<file path="src/rtl/btb_write_arbiter_if.sv">
// btb_write_arbiter_if
//   Bundles the request side (STALL, invalidate, ID allocations, IF touches) and the
//   single BTB array write port of the BTB write arbiter.
//   master : pipeline/array side; drives requests and observes the write port
//   slave  : the arbiter; consumes requests and drives the write port
interface btb_write_arbiter_if #(
  parameter int unsigned DEPTH_LOG2 = 9,
  parameter int unsigned TAG_W      = 21
);
  logic                  STALL;
  logic                  inv_req_IN;
  logic                  alloc_valid_IN;
  logic [DEPTH_LOG2-1:0] alloc_index_IN;
  logic [TAG_W-1:0]      alloc_tag_IN;
  logic [31:0]           alloc_target_IN;
  logic                  alloc_ready_OUT;
  logic                  touch_valid_IN;
  logic [DEPTH_LOG2-1:0] touch_index_IN;
  logic                  touch_way_IN;
  logic                  wr_en_OUT;
  logic [1:0]            wr_kind_OUT;
  logic [DEPTH_LOG2-1:0] wr_index_OUT;
  logic [TAG_W-1:0]      wr_tag_OUT;
  logic [31:0]           wr_target_OUT;
  logic                  wr_way_OUT;
  logic                  busy_OUT;
  logic                  touch_drop_OUT;

  modport master (
    output STALL, inv_req_IN,
    output alloc_valid_IN, alloc_index_IN, alloc_tag_IN, alloc_target_IN,
    input  alloc_ready_OUT,
    output touch_valid_IN, touch_index_IN, touch_way_IN,
    input  wr_en_OUT, wr_kind_OUT, wr_index_OUT, wr_tag_OUT, wr_target_OUT, wr_way_OUT,
    input  busy_OUT, touch_drop_OUT
  );

  modport slave (
    input  STALL, inv_req_IN,
    input  alloc_valid_IN, alloc_index_IN, alloc_tag_IN, alloc_target_IN,
    output alloc_ready_OUT,
    input  touch_valid_IN, touch_index_IN, touch_way_IN,
    output wr_en_OUT, wr_kind_OUT, wr_index_OUT, wr_tag_OUT, wr_target_OUT, wr_way_OUT,
    output busy_OUT, touch_drop_OUT
  );
endinterface

</file>
<file path="src/rtl/btb_write_arbiter.sv">
// btb_write_arbiter
//   Single write-port arbiter/sequencer for the 2-way, 2^DEPTH_LOG2-set BTB array.
//   Requesters: invalidation sweep (after reset or inv_req_IN), ID allocations (buffered
//   in a FIFO_DEPTH-entry FIFO with duplicate suppression) and IF LRU touches (never
//   queued; dropped with a touch_drop_OUT pulse when they cannot be issued).
// Ports
//   CLK    : clock, rising edge
//   RESET  : asynchronous, active-low reset
//   bus    : btb_write_arbiter_if.slave (requests in, registered write port out)
// Optional feature (macro BTB_ARB_STATS_EN)
//   Adds stat_touch_drops_OUT / stat_alloc_drops_OUT, saturating 16-bit drop counters.
module btb_write_arbiter #(
  parameter int unsigned DEPTH_LOG2 = 9,
  parameter int unsigned TAG_W      = 21,
  parameter int unsigned FIFO_DEPTH = 4
) (
  input  logic                      CLK,
  input  logic                      RESET,
  btb_write_arbiter_if.slave        bus
`ifdef BTB_ARB_STATS_EN
  ,
  output logic [15:0]               stat_touch_drops_OUT,
  output logic [15:0]               stat_alloc_drops_OUT
`endif
);

  localparam int unsigned PtrW = $clog2(FIFO_DEPTH);
  localparam int unsigned CntW = PtrW + 1;
  localparam logic [DEPTH_LOG2-1:0] LastIdx = '1;

  localparam logic [1:0] KindNone  = 2'b00;
  localparam logic [1:0] KindAlloc = 2'b01;
  localparam logic [1:0] KindTouch = 2'b10;
  localparam logic [1:0] KindInv   = 2'b11;

  typedef enum logic [0:0] {StSweep, StIdle} state_e;

  typedef struct packed {
    logic [DEPTH_LOG2-1:0] index;
    logic [TAG_W-1:0]      tag;
    logic [31:0]           target;
  } alloc_t;

  state_e                state_q, state_d;
  logic [DEPTH_LOG2-1:0] cnt_q, cnt_d;
  alloc_t                fifo_q [FIFO_DEPTH];
  alloc_t                fifo_d [FIFO_DEPTH];
  logic [PtrW-1:0]       rd_ptr_q, rd_ptr_d, wr_ptr_q, wr_ptr_d;
  logic [CntW-1:0]       count_q, count_d;
  logic                  wr_en_q, wr_en_d;
  logic [1:0]            wr_kind_q, wr_kind_d;
  logic [DEPTH_LOG2-1:0] wr_index_q, wr_index_d;
  logic [TAG_W-1:0]      wr_tag_q, wr_tag_d;
  logic [31:0]           wr_target_q, wr_target_d;
  logic                  wr_way_q, wr_way_d;
  logic                  busy_q, busy_d;
  logic                  touch_drop_q, touch_drop_d;

  alloc_t                in_alloc;
  logic                  ready, accept, dup;
  logic [PtrW-1:0]       off [FIFO_DEPTH];
  logic [DEPTH_LOG2-1:0] sweep_idx;
  logic                  alloc_issued, bypass, push, pop;

  assign in_alloc = '{index: bus.alloc_index_IN, tag: bus.alloc_tag_IN,
                      target: bus.alloc_target_IN};
  // A same-cycle pop does not free a slot: ready looks only at the current count.
  assign ready    = (state_q == StIdle) && (count_q != CntW'(FIFO_DEPTH));
  assign accept   = bus.alloc_valid_IN && ready;

  // Duplicate if it matches any live FIFO slot or the alloc write now on the port.
  always_comb begin
    dup = 1'b0;
    for (int unsigned s = 0; s < FIFO_DEPTH; s++) begin
      off[s] = PtrW'(s) - rd_ptr_q;
      if (({1'b0, off[s]} < count_q) && (fifo_q[s].index == in_alloc.index) &&
          (fifo_q[s].tag == in_alloc.tag)) begin
        dup = 1'b1;
      end
    end
    if (wr_en_q && (wr_kind_q == KindAlloc) && (wr_index_q == in_alloc.index) &&
        (wr_tag_q == in_alloc.tag)) begin
      dup = 1'b1;
    end
  end

  always_comb begin
    state_d      = state_q;
    cnt_d        = cnt_q;
    fifo_d       = fifo_q;
    rd_ptr_d     = rd_ptr_q;
    wr_ptr_d     = wr_ptr_q;
    count_d      = count_q;
    wr_en_d      = 1'b0;
    wr_kind_d    = KindNone;
    wr_index_d   = '0;
    wr_tag_d     = '0;
    wr_target_d  = '0;
    wr_way_d     = 1'b0;
    busy_d       = 1'b0;
    touch_drop_d = 1'b0;
    sweep_idx    = '0;
    alloc_issued = 1'b0;
    bypass       = 1'b0;
    push         = 1'b0;
    pop          = 1'b0;

    if (bus.inv_req_IN || (state_q == StSweep)) begin
      // A new request restarts the sweep from set 0; STALL is ignored here.
      sweep_idx    = bus.inv_req_IN ? '0 : cnt_q;
      wr_en_d      = 1'b1;
      wr_kind_d    = KindInv;
      wr_index_d   = sweep_idx;
      busy_d       = 1'b1;
      cnt_d        = sweep_idx + 1'b1;
      state_d      = (sweep_idx == LastIdx) ? StIdle : StSweep;
      touch_drop_d = bus.touch_valid_IN;
      rd_ptr_d     = '0;
      wr_ptr_d     = '0;
      count_d      = '0;
    end else begin
      if (!bus.STALL) begin
        if (count_q != '0) begin
          pop          = 1'b1;
          alloc_issued = 1'b1;
          wr_en_d      = 1'b1;
          wr_kind_d    = KindAlloc;
          wr_index_d   = fifo_q[rd_ptr_q].index;
          wr_tag_d     = fifo_q[rd_ptr_q].tag;
          wr_target_d  = fifo_q[rd_ptr_q].target;
        end else if (accept && !dup) begin
          bypass       = 1'b1;
          alloc_issued = 1'b1;
          wr_en_d      = 1'b1;
          wr_kind_d    = KindAlloc;
          wr_index_d   = in_alloc.index;
          wr_tag_d     = in_alloc.tag;
          wr_target_d  = in_alloc.target;
        end else if (bus.touch_valid_IN) begin
          wr_en_d      = 1'b1;
          wr_kind_d    = KindTouch;
          wr_index_d   = bus.touch_index_IN;
          wr_way_d     = bus.touch_way_IN;
        end
      end
      touch_drop_d = bus.touch_valid_IN && (bus.STALL || alloc_issued);
      push         = accept && !dup && !bypass;
      if (pop) begin
        rd_ptr_d = rd_ptr_q + 1'b1;
      end
      if (push) begin
        fifo_d[wr_ptr_q] = in_alloc;
        wr_ptr_d         = wr_ptr_q + 1'b1;
      end
      count_d = count_q + CntW'(push) - CntW'(pop);
    end
  end

`ifdef BTB_ARB_STATS_EN
  logic [15:0] stat_touch_q, stat_touch_d, stat_alloc_q, stat_alloc_d;

  // Duplicates count as accepted, so only not-ready discards bump the alloc counter.
  always_comb begin
    stat_touch_d = stat_touch_q;
    stat_alloc_d = stat_alloc_q;
    if (touch_drop_d && (stat_touch_q != 16'hFFFF)) begin
      stat_touch_d = stat_touch_q + 16'd1;
    end
    if (bus.alloc_valid_IN && !ready && (stat_alloc_q != 16'hFFFF)) begin
      stat_alloc_d = stat_alloc_q + 16'd1;
    end
  end

  always_ff @(posedge CLK or negedge RESET) begin
    if (!RESET) begin
      stat_touch_q <= '0;
      stat_alloc_q <= '0;
    end else begin
      stat_touch_q <= stat_touch_d;
      stat_alloc_q <= stat_alloc_d;
    end
  end

  assign stat_touch_drops_OUT = stat_touch_q;
  assign stat_alloc_drops_OUT = stat_alloc_q;
`endif

  always_ff @(posedge CLK or negedge RESET) begin
    if (!RESET) begin
      state_q      <= StSweep;
      cnt_q        <= '0;
      fifo_q       <= '{default: '0};
      rd_ptr_q     <= '0;
      wr_ptr_q     <= '0;
      count_q      <= '0;
      wr_en_q      <= 1'b0;
      wr_kind_q    <= KindNone;
      wr_index_q   <= '0;
      wr_tag_q     <= '0;
      wr_target_q  <= '0;
      wr_way_q     <= 1'b0;
      busy_q       <= 1'b1;
      touch_drop_q <= 1'b0;
    end else begin
      state_q      <= state_d;
      cnt_q        <= cnt_d;
      fifo_q       <= fifo_d;
      rd_ptr_q     <= rd_ptr_d;
      wr_ptr_q     <= wr_ptr_d;
      count_q      <= count_d;
      wr_en_q      <= wr_en_d;
      wr_kind_q    <= wr_kind_d;
      wr_index_q   <= wr_index_d;
      wr_tag_q     <= wr_tag_d;
      wr_target_q  <= wr_target_d;
      wr_way_q     <= wr_way_d;
      busy_q       <= busy_d;
      touch_drop_q <= touch_drop_d;
    end
  end

  assign bus.alloc_ready_OUT = ready;
  assign bus.wr_en_OUT       = wr_en_q;
  assign bus.wr_kind_OUT     = wr_kind_q;
  assign bus.wr_index_OUT    = wr_index_q;
  assign bus.wr_tag_OUT      = wr_tag_q;
  assign bus.wr_target_OUT   = wr_target_q;
  assign bus.wr_way_OUT      = wr_way_q;
  assign bus.busy_OUT        = busy_q;
  assign bus.touch_drop_OUT  = touch_drop_q;

endmodule

</file>
<file path="src/flat_wrapper.sv">
// flat-port wrapper written by rule: the top's interface ports become plain ports
module btb_write_arbiter_flat 
#(
  parameter int unsigned DEPTH_LOG2 = 9,
  parameter int unsigned TAG_W      = 21,
  parameter int unsigned FIFO_DEPTH = 4
)
  (CLK, RESET, bus_STALL, bus_inv_req_IN, bus_alloc_valid_IN, bus_alloc_index_IN, bus_alloc_tag_IN, bus_alloc_target_IN, bus_alloc_ready_OUT, bus_touch_valid_IN, bus_touch_index_IN, bus_touch_way_IN, bus_wr_en_OUT, bus_wr_kind_OUT, bus_wr_index_OUT, bus_wr_tag_OUT, bus_wr_target_OUT, bus_wr_way_OUT, bus_busy_OUT, bus_touch_drop_OUT);
  btb_write_arbiter_if #(.DEPTH_LOG2(DEPTH_LOG2), .TAG_W(TAG_W)) bus_i ();
  input  logic CLK;
  input  logic RESET;
  input wire logic [$bits(bus_i.STALL)-1:0] bus_STALL;
  input wire logic [$bits(bus_i.inv_req_IN)-1:0] bus_inv_req_IN;
  input wire logic [$bits(bus_i.alloc_valid_IN)-1:0] bus_alloc_valid_IN;
  input wire logic [$bits(bus_i.alloc_index_IN)-1:0] bus_alloc_index_IN;
  input wire logic [$bits(bus_i.alloc_tag_IN)-1:0] bus_alloc_tag_IN;
  input wire logic [$bits(bus_i.alloc_target_IN)-1:0] bus_alloc_target_IN;
  output wire logic [$bits(bus_i.alloc_ready_OUT)-1:0] bus_alloc_ready_OUT;
  input wire logic [$bits(bus_i.touch_valid_IN)-1:0] bus_touch_valid_IN;
  input wire logic [$bits(bus_i.touch_index_IN)-1:0] bus_touch_index_IN;
  input wire logic [$bits(bus_i.touch_way_IN)-1:0] bus_touch_way_IN;
  output wire logic [$bits(bus_i.wr_en_OUT)-1:0] bus_wr_en_OUT;
  output wire logic [$bits(bus_i.wr_kind_OUT)-1:0] bus_wr_kind_OUT;
  output wire logic [$bits(bus_i.wr_index_OUT)-1:0] bus_wr_index_OUT;
  output wire logic [$bits(bus_i.wr_tag_OUT)-1:0] bus_wr_tag_OUT;
  output wire logic [$bits(bus_i.wr_target_OUT)-1:0] bus_wr_target_OUT;
  output wire logic [$bits(bus_i.wr_way_OUT)-1:0] bus_wr_way_OUT;
  output wire logic [$bits(bus_i.busy_OUT)-1:0] bus_busy_OUT;
  output wire logic [$bits(bus_i.touch_drop_OUT)-1:0] bus_touch_drop_OUT;
  assign bus_i.STALL = bus_STALL;
  assign bus_i.inv_req_IN = bus_inv_req_IN;
  assign bus_i.alloc_valid_IN = bus_alloc_valid_IN;
  assign bus_i.alloc_index_IN = bus_alloc_index_IN;
  assign bus_i.alloc_tag_IN = bus_alloc_tag_IN;
  assign bus_i.alloc_target_IN = bus_alloc_target_IN;
  assign bus_alloc_ready_OUT = bus_i.alloc_ready_OUT;
  assign bus_i.touch_valid_IN = bus_touch_valid_IN;
  assign bus_i.touch_index_IN = bus_touch_index_IN;
  assign bus_i.touch_way_IN = bus_touch_way_IN;
  assign bus_wr_en_OUT = bus_i.wr_en_OUT;
  assign bus_wr_kind_OUT = bus_i.wr_kind_OUT;
  assign bus_wr_index_OUT = bus_i.wr_index_OUT;
  assign bus_wr_tag_OUT = bus_i.wr_tag_OUT;
  assign bus_wr_target_OUT = bus_i.wr_target_OUT;
  assign bus_wr_way_OUT = bus_i.wr_way_OUT;
  assign bus_busy_OUT = bus_i.busy_OUT;
  assign bus_touch_drop_OUT = bus_i.touch_drop_OUT;
  btb_write_arbiter #(.DEPTH_LOG2(DEPTH_LOG2), .TAG_W(TAG_W), .FIFO_DEPTH(FIFO_DEPTH)) u_core (.CLK(CLK), .RESET(RESET), .bus(bus_i));
endmodule
</file>
<file path="config.mk">
export PLATFORM = asap7
export DESIGN_NAME = btb_write_arbiter_flat
export DESIGN_NICKNAME = d
export VERILOG_FILES = /design/src/rtl/btb_write_arbiter_if.sv /design/src/rtl/btb_write_arbiter.sv /design/src/flat_wrapper.sv
export SDC_FILE = /design/constraint.sdc
export NUM_CORES = 1
export LEC_CHECK = 0
export BUFFER_PORTS_ARGS = -buffer_cell BUFx2_ASAP7_75t_R
export CAP_MARGIN = 10
export CORE_MARGIN = 3
export CORE_UTILIZATION = 25
export CORNER = TC
export CTS_CLUSTER_SIZE = 12
export DETAILED_ROUTE_END_ITERATION = 12
export GPL_TIMING_DRIVEN = 0
export MAX_ROUTING_LAYER = M5
export SLEW_MARGIN = 15
export SYNTH_ARGS = -nofsm -noshare
export SYNTH_HDL_FRONTEND = slang
export SYNTH_SLANG_ARGS = --single-unit
</file>
<file path="constraint.sdc">
# times in ps, capacitances in fF
create_clock -name CLK -period 380 [get_ports CLK]
set_input_delay 19 -clock CLK [delete_from_list [all_inputs] [get_ports CLK]]
set_output_delay 19 -clock CLK [all_outputs]
set_load 2 [all_outputs]
</file>
==> impl_metrics.csv <==
group,metric,value,unit
cells_and_area,area_delta_synth_final,29.8,%
grt,grt_pass1_vias,18900,
timing,totalNegativeSetupSlack,-17063,ps
floorplanning,boundaryPins,147,
detailed_routing,num_vias,21800,
detailed_routing,detail_route.drc_violations,0,
timing,finalSetupViolations,318,
clock_tree,cts_tree,"built",
detailed_routing,route.m4.wl,936,um
clock_tree,clock_tree.buffer_depth,3,
run_status,failed_checks,"negative setup slack",
setup_path,crit_path_max_fanout,8,
logic_synthesis,biggest_area_contributors_in_the_synthesized_netlist,"DFFASRHQNx1_ASAP7_75t_R, NAND2x1_ASAP7_75t_R, OA211x2_ASAP7_75t_R, OA21x2_ASAP7_75t_R, XOR2x2_ASAP7_75t_R",
placed_design,dp_hpwl,6.34,mm
timing,final_worst_setup_slack,-76.4,ps
detailed_routing,wl_m3,4.39,mm
power_and_ir_drop,total_leakage_power,370,nW
logic_synthesis,post_synth_fa_ha_maj_area_fraction,0.00119,
floorplanning,dieArea,0.00156,sq mm
logic_synthesis,xor_and_xnor_fraction_of_the_mapped_netlist_area,0.0901,
cells_and_area,finalCoreUtilization,0.328,
detailed_routing,routed_wire_length_per_instance,3.00,um
timing,final_period_minus_worst_setup_slack,456,ps
power_and_ir_drop,comb_power_share,0.120,
placed_design,placement.cell_area,316,sq um
setup_path,crit_top_cell,"BUFx12f_ASAP7_75t_R",
setup_path,path_class,"reg2reg",
logic_synthesis,synthesis.area,281,sq um
power_and_ir_drop,power.switching,0.000533,W
timing,finalHoldWorstSlack,3.28,ps
timing,worst_slew_margin_rel,0.395,
logic_synthesis,ffs_w_async_s_r_synth,1.00,
logic_synthesis,synthesis.instances,1914,
power_and_ir_drop,sw_frac_of_total,0.272,
power_and_ir_drop,pwr-share-clk,0.481,
detailed_routing,detail_route.vias_per_cell,7.20,
power_and_ir_drop,power.internal,0.00142,W
setup_path,reg2reg_setup_slack,-76,ps
detailed_routing,wirelength_m2,3.54,mm
worst_hold_path,worstHoldEndpoint,"u_core.fifo_q[189]",
timing,layout_worst_path_cycle_share,1.20,
worst_hold_path,holdCritStartpoint,"bus_alloc_target_IN[3]",
detailed_routing,detailed_router_s_first_iteration_violation_count,455,
clock_tree,clkLatencyLatePin,108,ps
clock_tree,cts_htree_levels,1,
setup_path,cp-end-kind,"flop",
floorplanning,die_height,39.5,um
timing,max_slew.worst_pin.slew,193,ps
cells_and_area,commonest_cells_after_routing_fill_and_taps_aside,"BUFx2_ASAP7_75t_R, DFFASRHQNx1_ASAP7_75t_R, TIEHIx1_ASAP7_75t_R",
clock_tree,cts.clk_slew.worst_paths,13,ps
logic_synthesis,synth_area_per_cell,0.147,sq um
grt,grt_max_degree,80,
setup_path,crit_path_start_kind,"flop",
timing,timing_max_transition_violations_final,0,
worst_hold_path,hold_depth,5,
logic_synthesis,synth.largest_area_cell,"DFFASRHQNx1_ASAP7_75t_R",
floorplanning,die-width,39.5,um
cells_and_area,drive_above_1_share,0.456,
clock_tree,numClockSinks,333,
setup_path,regToRegEndpoint,"u_core.fifo_q[151]",
setup_path,reg2reg_depth,10,
setup_path,worst-endpoint-required,454,ps
logic_synthesis,synth_cell_types,36,
detailed_routing,detail-route-antenna-nets,0,
cells_and_area,final_common_cell,"BUFx2_ASAP7_75t_R",
power_and_ir_drop,power_density,5360,mW/mm^2
cells_and_area,antenna-diode-count,0,
timing,finalHoldViolCount,0,
logic_synthesis,area_fraction_in_compound_gates_after_synthesis,0.184,
power_and_ir_drop,post-layout-total-power,0.00196,W
timing,fmax,2190,MHz
logic_synthesis,synthSimpleGateAreaFrac,0.189,
timing,finClkSkew,18.2,ps
cells_and_area,finalInstanceArea,365,sq um
detailed_routing,wl,9.11,mm
logic_synthesis,combinational_family_with_the_most_area_after_synthesis,"simple AND/OR/NAND/NOR gates",
clock_tree,numCtsBuffers,31,
run_status,status,"finished, violations left",
flow_run,drv_cap,0,
clock_tree,clockRootBuffer,"BUFx8_ASAP7_75t_R",
floorplanning,core.rowCount,123,
logic_synthesis,post-synth-top-area-fraction,0.449,
grt,global_route_wire_length_before_repair,12.7,mm
placed_design,port_buffers,122,
setup_path,cpMaxStageDelayCell,"DFFASRHQNx1_ASAP7_75t_R",
timing,rsz0062_at_grt,"true",
power_and_ir_drop,vdd_drop_max,4.78,mV
detailed_routing,detail_route.first_pass.iterations,4,
setup_path,crit_path_max_incr_delay,75,ps
floorplanning,initial_core_util,0.253,
placed_design,routabilityCongestion,0.640,
setup_path,arr_time_crit_path,531,ps
logic_synthesis,synth-seq-area-share,0.449,
logic_synthesis,most_common_flop_cell_mapped_by_yosys,"DFFASRHQNx1_ASAP7_75t_R",
setup_path,crit_chain,"XOR2x2 -> AND4x1 -> AND5x1 -> AND4x2 -> NOR3x2 -> AND5x2 -> NAND2x2 -> BUFx12f -> BUFx12f -> AO21x2",
grt,grt_use_total,0.0869,
cells_and_area,net_count_reported_at_finish,2806,
power_and_ir_drop,p_seq_frac,0.399,
logic_synthesis,postSynthRegisterBits,333,
worst_hold_path,hp-class,"in2reg",
setup_path,timing.rr.start,"u_core.bus.wr_index_OUT[0]",
grt,grt.overflow.total,0,
logic_synthesis,yosysWarnings,1,
floorplanning,core_footprint,0.00111,sq mm
## cell families after synthesis
group           after synthesis
simple gates                579
compound gates              477
buf+inv                     369
flops                       333
xor+xnor                    153
fa+ha+maj                     2
other cells                   1
## worst max-delay path, delay by kind of cell (launching register included)
kind,cells,cell delay [ps]
flip-flops,1,75
buffers and inverters,2,47
AO/OA/AOI/OAI,1,20
XOR/XNOR,1,43
AND/OR/NAND/NOR,6,218
## cell usage after synthesis (all sizes together), types with 6 or more instances
cell,number
NAND2,336
DFFASRHQN,333
INV,204
OA21,196
OA211,188
BUF,165
XOR2,148
AND3,83
AO21,77
OR3,65
AND4,48
AND2,13
OR2,11
AND5,10
OAI21,6
## sequential cells by signal (all words and copies together), names as in the netlist, 2 cells and up
name                      flops
u_core.bus.wr_index_OUT       9
u_core.bus.wr_tag_OUT        21
u_core.wr_ptr_q               2
u_core.bus.wr_kind_OUT        2
u_core.rd_ptr_q               2
u_core.cnt_q                  9
u_core.bus.wr_target_OUT     32
u_core.fifo_q               248
u_core.count_q                3
## worst max-delay path by stage
stage | from | end | depth (start not counted)
finish | u_core.bus.wr_index_OUT[0] | u_core.fifo_q[151] | 10
global route | u_core.bus.wr_index_OUT[0] | u_core.fifo_q[147] | 10
CTS | u_core.bus.wr_index_OUT[0] | u_core.fifo_q[129] | 10
detailed placement | u_core.bus.wr_index_OUT[0] | u_core.fifo_q[147] | 9
global placement | RESET | u_core.bus.busy_OUT | 1
floorplan | u_core.fifo_q[102] | u_core.count_q[2] | 11
## through the flow
stage          cells  worst slack [ps]
4_1_cts         3025             -69.8
6_report        3035             -76.4
5_1_grt         3035             -79.5
2_1_floorplan   2246             -5.99
3_3_place_gp    2676              -496
3_5_place_dp    2680             -99.8
## what timing repair did
action,in CTS,in global routing
pin swaps,13,30
setup endpoints to repair,318,318
endpoints found under the hold margin,600,0
setup buffers,33,10
hold buffers,253,0
cloned,26,9
## layout make-up
cell class	count	area, sq um
Buffer	163	22.0
Clock buffer	32	9.71
Clock inverter	1	0.146
Fill cell	5203	747
Inverter	204	8.92
Multi-Input combinational cell	1211	132
Sequential cell	333	126
Tap cell	308	8.98
Tie cell	333	14.6
Timing Repair Buffer	450	43.0
## power by group through the flow
stage	Clock, W	Sequential (W)	Combinational [W]
2_1_floorplan	0	0.000795	0.000120
3_3_place_gp	0	0.000808	0.000175
3_5_place_dp	0	0.000797	0.000182
4_1_cts	0.000949	0.000781	0.000233
5_1_grt	0.000982	0.000781	0.000246
6_report	0.000942	0.000781	0.000234
## metal layers
| layer | share of wire | global-route usage |
|---|---|---|
| M7 | 0 | - |
| M2 | 0.39 | 0.157 |
| M3 | 0.48 | 0.137 |
| M5 | 0.028 | 0.0125 |
| M6 | 0 | - |
| M4 | 0.10 | 0.0178 |
No activity file was read; power rests on OpenSTA's default activity.
